===== config.mk =====
export PLATFORM = asap7
export DESIGN_NAME = arb_xfer_ctrl_flat
export DESIGN_NICKNAME = d
export VERILOG_FILES = /design/src/rtl/arb_xfer_pkg.sv /design/src/rtl/arb_xfer_ctrl_if.sv /design/src/rtl/arb_xfer_ctrl_onehot_enc.sv /design/src/rtl/arb_xfer_ctrl.sv /design/src/flat_wrapper.sv
export SDC_FILE = /design/constraint.sdc
export NUM_CORES = 1
export LEC_CHECK = 0
export BUFFER_PORTS_ARGS = -buffer_cell BUFx2_ASAP7_75t_R
export CAP_MARGIN = 20
export CELL_PAD_IN_SITES_DETAIL_PLACEMENT = 1
export CELL_PAD_IN_SITES_GLOBAL_PLACEMENT = 1
export CORE_AREA = 1.5 1.5 10.1 10.3
export CORNER = BC
export CTS_CLUSTER_SIZE = 25
export DETAILED_ROUTE_END_ITERATION = 8
export DIE_AREA = 0 0 11.6 11.8
export PLACE_DENSITY = 0.83
export REMOVE_ABC_BUFFERS = 1
export SLEW_MARGIN = 40
export SYNTH_ARGS = -nofsm -noshare
export SYNTH_HDL_FRONTEND = slang
export SYNTH_SLANG_ARGS = --single-unit

===== constraint.sdc =====
# times in ps, capacitances in fF
create_clock -name clk -period 240 [get_ports clk]
set_input_delay 0 -clock clk [delete_from_list [all_inputs] [get_ports clk]]
set_output_delay 0 -clock clk [all_outputs]
set_load 2 [all_outputs]

===== src/rtl/arb_xfer_pkg.sv =====
// arb_xfer_pkg: shared client count, client id type and controller state encoding
package arb_xfer_pkg;
  localparam int NUM_CLIENTS = 4;
  typedef logic [1:0] client_id_t;
  typedef enum logic [1:0] {IDLE = 2'd0, XFER = 2'd1, DONE = 2'd2} state_t;
endpackage


===== src/rtl/arb_xfer_ctrl_if.sv =====
// arb_xfer_ctrl_if: beat stream toward the sink; carries out_par only when ARB_XFER_PARITY_EN is defined
interface arb_xfer_ctrl_if #(parameter int DATA_W = 8);
  import arb_xfer_pkg::*;
  logic out_valid;
  logic out_ready;
  logic out_last;
  logic [DATA_W-1:0] out_data;
  client_id_t out_id;
`ifdef ARB_XFER_PARITY_EN
  logic out_par;
  modport master(output out_valid, out_data, out_id, out_last, out_par, input out_ready);
  modport slave(input out_valid, out_data, out_id, out_last, out_par, output out_ready);
`else
  modport master(output out_valid, out_data, out_id, out_last, input out_ready);
  modport slave(input out_valid, out_data, out_id, out_last, output out_ready);
`endif
endinterface


===== src/rtl/arb_xfer_ctrl_onehot_enc.sv =====
// onehot_enc: 4 grant lines to 2-bit id with exactly-one and two-or-more flags
module onehot_enc
  import arb_xfer_pkg::*;
(
  input  logic [NUM_CLIENTS-1:0] grant,
  output client_id_t             id,
  output logic                   valid,
  output logic                   multi
);
  logic [2:0] n;
  // population count drives both flags; id is meaningful only when valid
  always_comb begin
    n = 3'(grant[0]) + 3'(grant[1]) + 3'(grant[2]) + 3'(grant[3]);
    valid = n == 3'd1;
    multi = n >= 3'd2;
    id = grant[3] ? 2'd3 : grant[2] ? 2'd2 : grant[1] ? 2'd1 : 2'd0;
  end
endmodule


===== src/rtl/arb_xfer_ctrl.sv =====
// arb_xfer_ctrl: latches a one-hot grant and streams BURST_LEN beats from that client; ARB_XFER_PARITY_EN adds out_par
module arb_xfer_ctrl
  import arb_xfer_pkg::*;
#(
  parameter int DATA_W    = 8,
  parameter int BURST_LEN = 4
) (
  input  logic              clk,
  input  logic              rst,
  input  logic              client0,
  input  logic              client1,
  input  logic              client2,
  input  logic              client3,
  input  logic [DATA_W-1:0] data0,
  input  logic [DATA_W-1:0] data1,
  input  logic [DATA_W-1:0] data2,
  input  logic [DATA_W-1:0] data3,
  arb_xfer_ctrl_if.master   bus,
  output logic              done0,
  output logic              done1,
  output logic              done2,
  output logic              done3,
  output logic              busy,
  output logic              err
);
  localparam logic [3:0] LAST = 4'(BURST_LEN - 1);
  logic [DATA_W-1:0] data_a [NUM_CLIENTS];
  client_id_t enc_id;
  logic enc_valid, enc_multi;
  state_t state_q, state_d;
  client_id_t id_q, id_d;
  logic [3:0] cnt_q, cnt_d;
  logic [DATA_W-1:0] data_q, data_d;
  logic valid_q, valid_d, last_q, last_d, busy_q, busy_d, err_q, err_d;
  logic [NUM_CLIENTS-1:0] done_q, done_d;
  assign data_a[0] = data0;
  assign data_a[1] = data1;
  assign data_a[2] = data2;
  assign data_a[3] = data3;
  onehot_enc u_enc (
    .grant({client3, client2, client1, client0}),
    .id(enc_id),
    .valid(enc_valid),
    .multi(enc_multi)
  );
  // next-state: grants are only looked at in IDLE, so a latched burst always runs to completion
  always_comb begin
    state_d = state_q;
    id_d = id_q;
    cnt_d = cnt_q;
    data_d = data_q;
    valid_d = valid_q;
    last_d = last_q;
    err_d = err_q;
    done_d = '0;
    if (state_q == IDLE) begin
      err_d = err_q | enc_multi;
      if (enc_valid) begin
        state_d = XFER;
        id_d = enc_id;
        cnt_d = '0;
        data_d = data_a[enc_id];
        valid_d = 1'b1;
        last_d = LAST == 4'd0;
      end
    end else if (state_q == XFER) begin
      if (bus.out_ready && last_q) begin
        state_d = DONE;
        valid_d = 1'b0;
        last_d = 1'b0;
        done_d[id_q] = 1'b1;
      end else if (bus.out_ready) begin
        cnt_d = cnt_q + 4'd1;
        data_d = data_a[id_q];
        last_d = (cnt_q + 4'd1) == LAST;
      end
    end else begin
      state_d = IDLE;
    end
    busy_d = state_d != IDLE;
  end
  // all state and outputs registered; rst discards any burst in flight without a done pulse
  always_ff @(posedge clk) begin
    if (rst) begin
      state_q <= IDLE;
      id_q <= '0;
      cnt_q <= '0;
      data_q <= '0;
      valid_q <= 1'b0;
      last_q <= 1'b0;
      busy_q <= 1'b0;
      err_q <= 1'b0;
      done_q <= '0;
    end else begin
      state_q <= state_d;
      id_q <= id_d;
      cnt_q <= cnt_d;
      data_q <= data_d;
      valid_q <= valid_d;
      last_q <= last_d;
      busy_q <= busy_d;
      err_q <= err_d;
      done_q <= done_d;
    end
  end
`ifdef ARB_XFER_PARITY_EN
  logic par_q;
  // parity tracks out_data so it changes on exactly the same edges
  always_ff @(posedge clk) begin
    if (rst) par_q <= 1'b0;
    else par_q <= ^data_d;
  end
  assign bus.out_par = par_q;
`endif
  assign bus.out_valid = valid_q;
  assign bus.out_data = data_q;
  assign bus.out_id = id_q;
  assign bus.out_last = last_q;
  assign {done3, done2, done1, done0} = done_q;
  assign busy = busy_q;
  assign err = err_q;
endmodule

===== src/flat_wrapper.sv =====
// flat-port wrapper written by rule: the top's interface ports become plain ports
module arb_xfer_ctrl_flat import arb_xfer_pkg::*;
#(
  parameter int DATA_W    = 8,
  parameter int BURST_LEN = 4
)
  (clk, rst, client0, client1, client2, client3, data0, data1, data2, data3, done0, done1, done2, done3, busy, err, bus_out_valid, bus_out_data, bus_out_id, bus_out_last, bus_out_ready);
  arb_xfer_ctrl_if #(.DATA_W(DATA_W)) bus_i ();
  input  logic clk;
  input  logic rst;
  input  logic client0;
  input  logic client1;
  input  logic client2;
  input  logic client3;
  input  logic [DATA_W-1:0] data0;
  input  logic [DATA_W-1:0] data1;
  input  logic [DATA_W-1:0] data2;
  input  logic [DATA_W-1:0] data3;
  output logic done0;
  output logic done1;
  output logic done2;
  output logic done3;
  output logic busy;
  output logic err;
  output wire logic [$bits(bus_i.out_valid)-1:0] bus_out_valid;
  output wire logic [$bits(bus_i.out_data)-1:0] bus_out_data;
  output wire logic [$bits(bus_i.out_id)-1:0] bus_out_id;
  output wire logic [$bits(bus_i.out_last)-1:0] bus_out_last;
  input wire logic [$bits(bus_i.out_ready)-1:0] bus_out_ready;
  assign bus_out_valid = bus_i.out_valid;
  assign bus_out_data = bus_i.out_data;
  assign bus_out_id = bus_i.out_id;
  assign bus_out_last = bus_i.out_last;
  assign bus_i.out_ready = bus_out_ready;
  arb_xfer_ctrl #(.DATA_W(DATA_W), .BURST_LEN(BURST_LEN)) u_core (.clk(clk), .rst(rst), .client0(client0), .client1(client1), .client2(client2), .client3(client3), .data0(data0), .data1(data1), .data2(data2), .data3(data3), .bus(bus_i), .done0(done0), .done1(done1), .done2(done2), .done3(done3), .busy(busy), .err(err));
endmodule

==> run metrics, run 1 <==
Hold Worst Slack 3.98 ps; synth-to-layout area growth 26.9%; Post-Layout Cell Count 346; ys flop type DFFHQNx1; most frequent CP cell BUFx2; DIE AREA 137 µm²; Worst Setup EP u_core.bus.out_id[0]; share of cells above drive strength 1 47.2%; Synth Area per Inst 0.117 µm²; via count 2094; post-route ant nets 0; CTS Sinks 24; WP data required 271 ps; Critical Path Start client1; FF+latch count, synth 24; Worst-Skew Late Latency 36 ps; DRC violations left 0; slew margin rel. 79.2%; routed wl M4 57 µm; critical-path cell list BUFx2, INVx1, FAx1, XNOR2x1, NOR3x2, OA211x2, AOI211x1, BUFx2; max frequency 5560 MHz; Area after DPL 30.5 µm²; FF-to-FF path depth 5; Die W 11.6 µm; clk root buf BUFx2; CP Capture Type flip-flop; cell with the most instances after synthesis INVx1; fin crit period 180 ps; Layout Nets 323; Least-Margin Pin Slew 66.5 ps; top cells by count, synth INVx1 (42), DFFHQNx1 (24), OA211x2 (22), NAND2x1 (21), NOR2x1 (21); Slew Viols, Final 0; Tot Pwr 429 µW; clock slew at reported path FFs 32 ps; Placer Congestion 0.537; outcome completed; FFs w/ async S/R, synth 0%; WL/cell 1.79 µm; vias in the first global route 2087; wl on M2 247 µm; top cell type by total area after synthesis DFFHQNx1; CTS buffer count 3; maxcap violations 0; port buffer count 56; sequential fraction of the synthesis area 27.9%; Rows 32; Worst Path Arrival 210 ps; max incr delay on CP 65 ps; Syn Inst Count 214; Worst setup SP type primary input; setup bufs post-CTS 0; PwrDens 13500 nW/µm²; library cells used by synthesis 33; largest net degree at the start of global routing 22; total grt overflow 0; DRT Wirelength 621 µm; GR Util All Layers 5.53%; first-pass GRT wire length 986 µm; RSZ-0062 raised after global routing no; final hold violation count 0; IO Count 57; CTS tree done; final instance area 31.8 µm²; M3 wire len 286 µm; # H-tree levels 1; FF-to-FF setup slack 64 ps; placed insts 328; Final period util 74.9%; P_leak 0.0186 µW; DRT Pass-1 Iters 3; synthesis warning total 1; reg2reg end u_core.bus.out_id[0]; R2R Path Start u_core.state_q[0]; Yosys top cell area share 27.9%; Post-DP HPWL 501 µm; vias per inst 6.05; DR iter-0 viols 38; Area contributors post-synth DFFHQNx1 (28%), OA211x2 (10%), INVx1 (7.3%); CP max stage cell FAx1; Syn Std Cell Area 25.1 µm²; initial core utilization 33.8%; Core ar. 74.2 µm²; final-report setup violation count 0; die height 11.8 µm; CP Max Fanout 10; critical setup path kind primary input to flip-flop; clk_skew 2.12 ps; FILL cells 530; clk buf depth 2; peak supply drop 2.88 mV; ANT cells 0; Hold Path Class primary input to flip-flop
## how the worst min path moves through the flow
stage,from,depth (start not counted),slack [ps],to
detailed placement,rst,2,26,u_core.bus.out_id[0]
global route,data1[3],5,4,u_core.bus.out_data[3]
floorplan,rst,1,-5,u_core.bus.out_id[0]
global placement,rst,2,25,u_core.bus.out_id[0]
CTS,data1[3],5,3,u_core.bus.out_data[3]
finish,data1[3],5,4,u_core.bus.out_data[3]
## layout make-up
type / count / area (µm²) / share of cell area [%]
clock buffers: 3 / 0.219 / 0.687
clock inverters: 1 / 0.0729 / 0.229
inverters: 43 / 1.90 / 5.95
multi-input cells: 136 / 15.3 / 47.9
flip-flops and latches: 24 / 7.00 / 22.0
well taps: 64 / 1.87 / 5.86
repair buffers: 75 / 5.54 / 17.4
## sequential cells by signal, indices dropped and copies added (netlist names)
signal,count
u_core.bus.out_valid,1
u_core.state_q,2
u_core.cnt_q,4
u_core.bus.out_data,8
u_core.busy,1
u_core.bus.out_id,2
u_core.err,1
u_core.done_q,4
u_core.bus.out_last,1
## cells by family (layout without fill, tap and decap cells)
group | Yosys count | in the layout | share of synthesized area (%)
flip-flops | 24 | 24 | 27.9
AND/OR/NAND/NOR | 71 | 71 | 26.5
buffers and inverters | 54 | 122 | 11.3
adder cells (fa/ha/maj) | 1 | 1 | 0.813
AO/OA/AOI/OAI | 60 | 60 | 30.9
XOR/XNOR | 4 | 4 | 2.61
## worst max-delay path, delay by kind of cell
family	cells	cell delay [ps]
AND/OR/NAND/NOR	1	26
AO/OA/AOI/OAI	2	47
adder cells (fa/ha/maj)	1	65
XOR/XNOR	1	26
buffers and inverters	3	44
## repair_timing
item                                    4_1_cts  5_1_grt
endpoints found under the setup margin        0        0
gates resized for setup                       0        0
hold buffers                                 14        0
endpoints found under the hold margin         9        0
## through the flow
| step | setup TNS [ps] | setup slack (ps) | utilization, % |
|---|---|---|---|
| after floorplan | -20.2 | -4.23 | - |
| after global placement | 0 | 26.9 | 41.2 |
| after detailed placement | 0 | 20.6 | 41.2 |
| after CTS | 0 | 61.8 | 42.9 |
| after global routing | 0 | 49.9 | 42.9 |
| final | 0 | 60.2 | 42.9 |
## layer usage
layer / part of all wire [%] / vias to the layer above / track usage [%]
M4: 9.2 / 29 / 1.79
M5: 4.7 / 0 / 1.97
M6: 0 / 0 / 0
M3: 46 / 106 / 10.9
M2: 40 / 1100 / 12.3
M7: 0 / - / 0
M1: - / 859 / -
## where the power goes
part           internal (µW)  leakage [µW]  total, µW  switching (µW)
logic                   86.7        0.0145        181            94.1
registers                171       0.00392        180            9.44
clock network           19.6      0.000179       67.7            48.1
total                    277        0.0186        429             152
## placed cells by master, fill, tap and decap left out
cell      count
AND2x2        7
AND3x1        8
AND4x1        2
AND5x1        1
AO21x1        7
AO222x2       8
AOI211x1      1
AOI21x1       6
BUFx2        73
BUFx3         5
DFFHQNx1     24
FAx1          1
INVx1        42
INVx2         1
INVx3         1
NAND2x1      21
NOR2x1       21
NOR2x2        1
NOR3x2        1
OA211x2      22
OA21x2        2
OA31x2        3
OAI21x1       6
OAI22x1       5
OR2x2         4
OR3x2         1
OR3x4         1
OR4x1         2
OR5x1         1
XNOR2x1       1
XNOR2x2       2
XOR2x2        1
No activity file was read; power rests on OpenSTA's default activity.
==> inputs of run 2 (changes only) <==
==> constraint.sdc (replaced) <==
# times in ps, capacitances in fF
create_clock -name clk -period 180 [get_ports clk]
set_input_delay 0 -clock clk [delete_from_list [all_inputs] [get_ports clk]]
set_output_delay 0 -clock clk [all_outputs]
set_load 2 [all_outputs]
==> run 2 against run 1 <==
Compared with the run above:
- clock power increased by 36%
- clock skew decreased by 0.45 ps
- critical path depth decreased by 3
- die area unchanged
- sequential cell count unchanged
- critical endpoint unchanged
- wire length decreased by 1.4%
- first-iteration DRC count decreased by 32%
==> run metrics, run 2 (synthesis gave the netlist of run 1 again) <==
outcome completed (unchanged); WL/cell 1.74 µm (was 1.79 µm); ANT cells 0 (unchanged); CP max stage cell DFFHQNx1 (was FAx1); synth-to-layout area growth 28.7% (was 26.9%); max incr delay on CP 54 ps (was 65 ps); crit path buf inv count 1 (was 3); internal power 376 µW (was 277 µW); FF-to-FF path depth 5 (unchanged); commonest non-fill, non-tap cell in the layout BUFx2 (unchanged); Slew Viols, Final 0 (unchanged); power share of the sequential group 41.3% (was 42.0%); Hold Path Class primary input to flip-flop (unchanged); critical setup path kind flip-flop to flip-flop (was primary input to flip-flop); clock slew at reported path FFs 30 ps (was 32 ps); max frequency 5780 MHz; hold path startpoint bus_out_ready (was data1[3]); IO Count 57 (unchanged); die height 11.8 µm (unchanged); slew margin rel. 79.6% (was 79.2%); peak supply drop 3.38 mV (was 2.88 mV); R2R Path Start u_core.state_q[1] (was u_core.state_q[0]); Least-Margin Pin Slew 65.1 ps (was 66.5 ps); Core ar. 74.2 µm² (unchanged); Post-CTS Hold Fix Bufs 13 (was 14); clk buf depth 2 (unchanged); CP Max Fanout 10 (unchanged); CTS tree done (unchanged); vias in the first global route 2127 (was 2087); setup bufs post-CTS 0 (unchanged); CTS Sinks 24 (unchanged); Tot Pwr 580 µW (was 429 µW); via count 2173 (was 2094); Worst-Skew Late Latency 36 ps (about the same); PostCTS Resize Cnt 0 (unchanged); Worst Hold End u_core.state_q[1] (was u_core.bus.out_data[3]); Clock power frac 15.8% (about the same); RSZ-0062 raised after global routing no (unchanged); clk root buf BUFx2 (unchanged); DR iter-0 viols 26 (was 38); P_leak 0.0191 µW (was 0.0186 µW); DRT Pass-1 Iters 3 (unchanged); combinational power share 42.9% (was 42.2%); maxcap violations 0 (unchanged); reg2reg end u_core.bus.out_id[0] (unchanged); first-pass GRT wire length 969 µm (was 986 µm); critical-path cell list NAND2x1, NOR3x2, OA211x2, AOI211x1, BUFx2 (was BUFx2, INVx1, FAx1, XNOR2x1, NOR3x2, OA211x2, AOI211x1, BUFx2); Final Util 43.5% (was 42.9%); GR Util All Layers 5.42% (was 5.53%); Worst path top cell family by delay flip-flops (was adder cells); WP data required 211 ps (was 271 ps); PwrDens 18000 nW/µm² (was 13500 nW/µm²); Worst Path Arrival 204 ps (was 210 ps); FF-to-FF setup slack 7 ps (was 64 ps); DRC violations left 0 (unchanged); post-route ant nets 0 (unchanged); DIE AREA 137 µm² (unchanged); Post-DP HPWL 506 µm (was 501 µm); total grt overflow 0 (unchanged); Layout Nets 328 (was 323); CTS buffer count 3 (unchanged); clk_skew 1.67 ps (was 2.12 ps); Worst setup SP type flip-flop (was primary input); Placer Congestion 0.530 (was 0.537); port buffer count 56 (unchanged); largest net degree at the start of global routing 20 (was 22); Hold Crit Depth 4 (was 5); CP Capture Type flip-flop (unchanged); fin crit period 173 ps; most frequent cells in the layout BUFx2 (72), INVx1 (42), DFFHQNx1 (24), OA211x2 (22) (was BUFx2 (73), INVx1 (42), DFFHQNx1 (24), OA211x2 (22)); Final period util 96.0%; final-report setup violation count 0 (unchanged); share of cells above drive strength 1 48.1% (was 47.2%); Largest register FFs 8 (unchanged); Post-Layout Cell Count 351 (was 346); vias per inst 6.19 (was 6.05); final hold violation count 0 (unchanged); DRT Wirelength 612 µm (was 621 µm); initial core utilization 33.8% (unchanged); # H-tree levels 1 (unchanged); net switching power 204 µW (was 152 µW); Sw Ratio 35.2% (was 35.4%); Die W 11.6 µm (unchanged); placed insts 334 (was 328); Rows 32 (unchanged)
-- run 2: routing by layer --
layer | global-route usage [%] | part of all wire, % | wire, µm | up-vias
M7 | 0 | 0 | 0 | -
M6 | 0 | 0 | 0 | 0
M5 | 1.79 | 4.4 | 27 | 0
M4 | 1.74 | 9.2 | 56 | 28
M3 | 10.7 | 46 | 282 | 119
M2 | 12.1 | 40 | 246 | 1158
M1 | - | - | - | 868
-- run 2: worst max-delay path by stage --
| stage | start | end | cells after the start |
|---|---|---|---|
| floorplan | client3 | u_core.bus.out_data[0] | 6 |
| global placement | client1 | u_core.bus.out_data[6] | 8 |
| detailed placement | client1 | u_core.bus.out_data[6] | 8 |
| CTS | u_core.state_q[1] | u_core.bus.out_id[0] | 5 |
| global route | client1 | u_core.bus.out_id[0] | 9 |
| finish | u_core.state_q[1] | u_core.bus.out_id[0] | 5 |
-- run 2: tightest hold or removal path, delay by kind of cell --
kind          cells  cell delay, ps
simple gates      2              28
buf+inv           2              22
-- run 2: cell type report --
| class | count | area (µm²) |
|---|---|---|
| Fill cell | 529 | 41.9 |
| Tap cell | 64 | 1.87 |
| Inverter | 43 | 1.90 |
| Clock inverter | 1 | 0.0729 |
| Timing Repair Buffer | 80 | 5.99 |
| Sequential cell | 24 | 7.00 |
| Multi-Input combinational cell | 136 | 15.3 |
| Clock buffer | 3 | 0.219 |
-- run 2: power groups by stage --
stage | clock network (µW) | logic, µW | registers, µW
after floorplan | 0 | 151 | 261
after global placement | 0 | 238 | 247
after detailed placement | 0 | 242 | 247
after CTS | 92.1 | 251 | 240
after global routing | 95.6 | 261 | 241
final | 91.8 | 249 | 239
-- run 2: per-stage QoR --
stage / TNS [ps] / worst slack, ps / hold slack, ps / area, µm²
finish: 0 / 7.11 / 2.40 / 32.3
global route: 0 / 0.795 / 3.36 / 32.3
CTS: 0 / 9.12 / 0.982 / 32.3
detailed placement: -356 / -29.4 / 26.2 / 31.1
global placement: -302 / -25.6 / 25.0 / 31.1
floorplan: -978 / -64.2 / -4.74 / 24.1
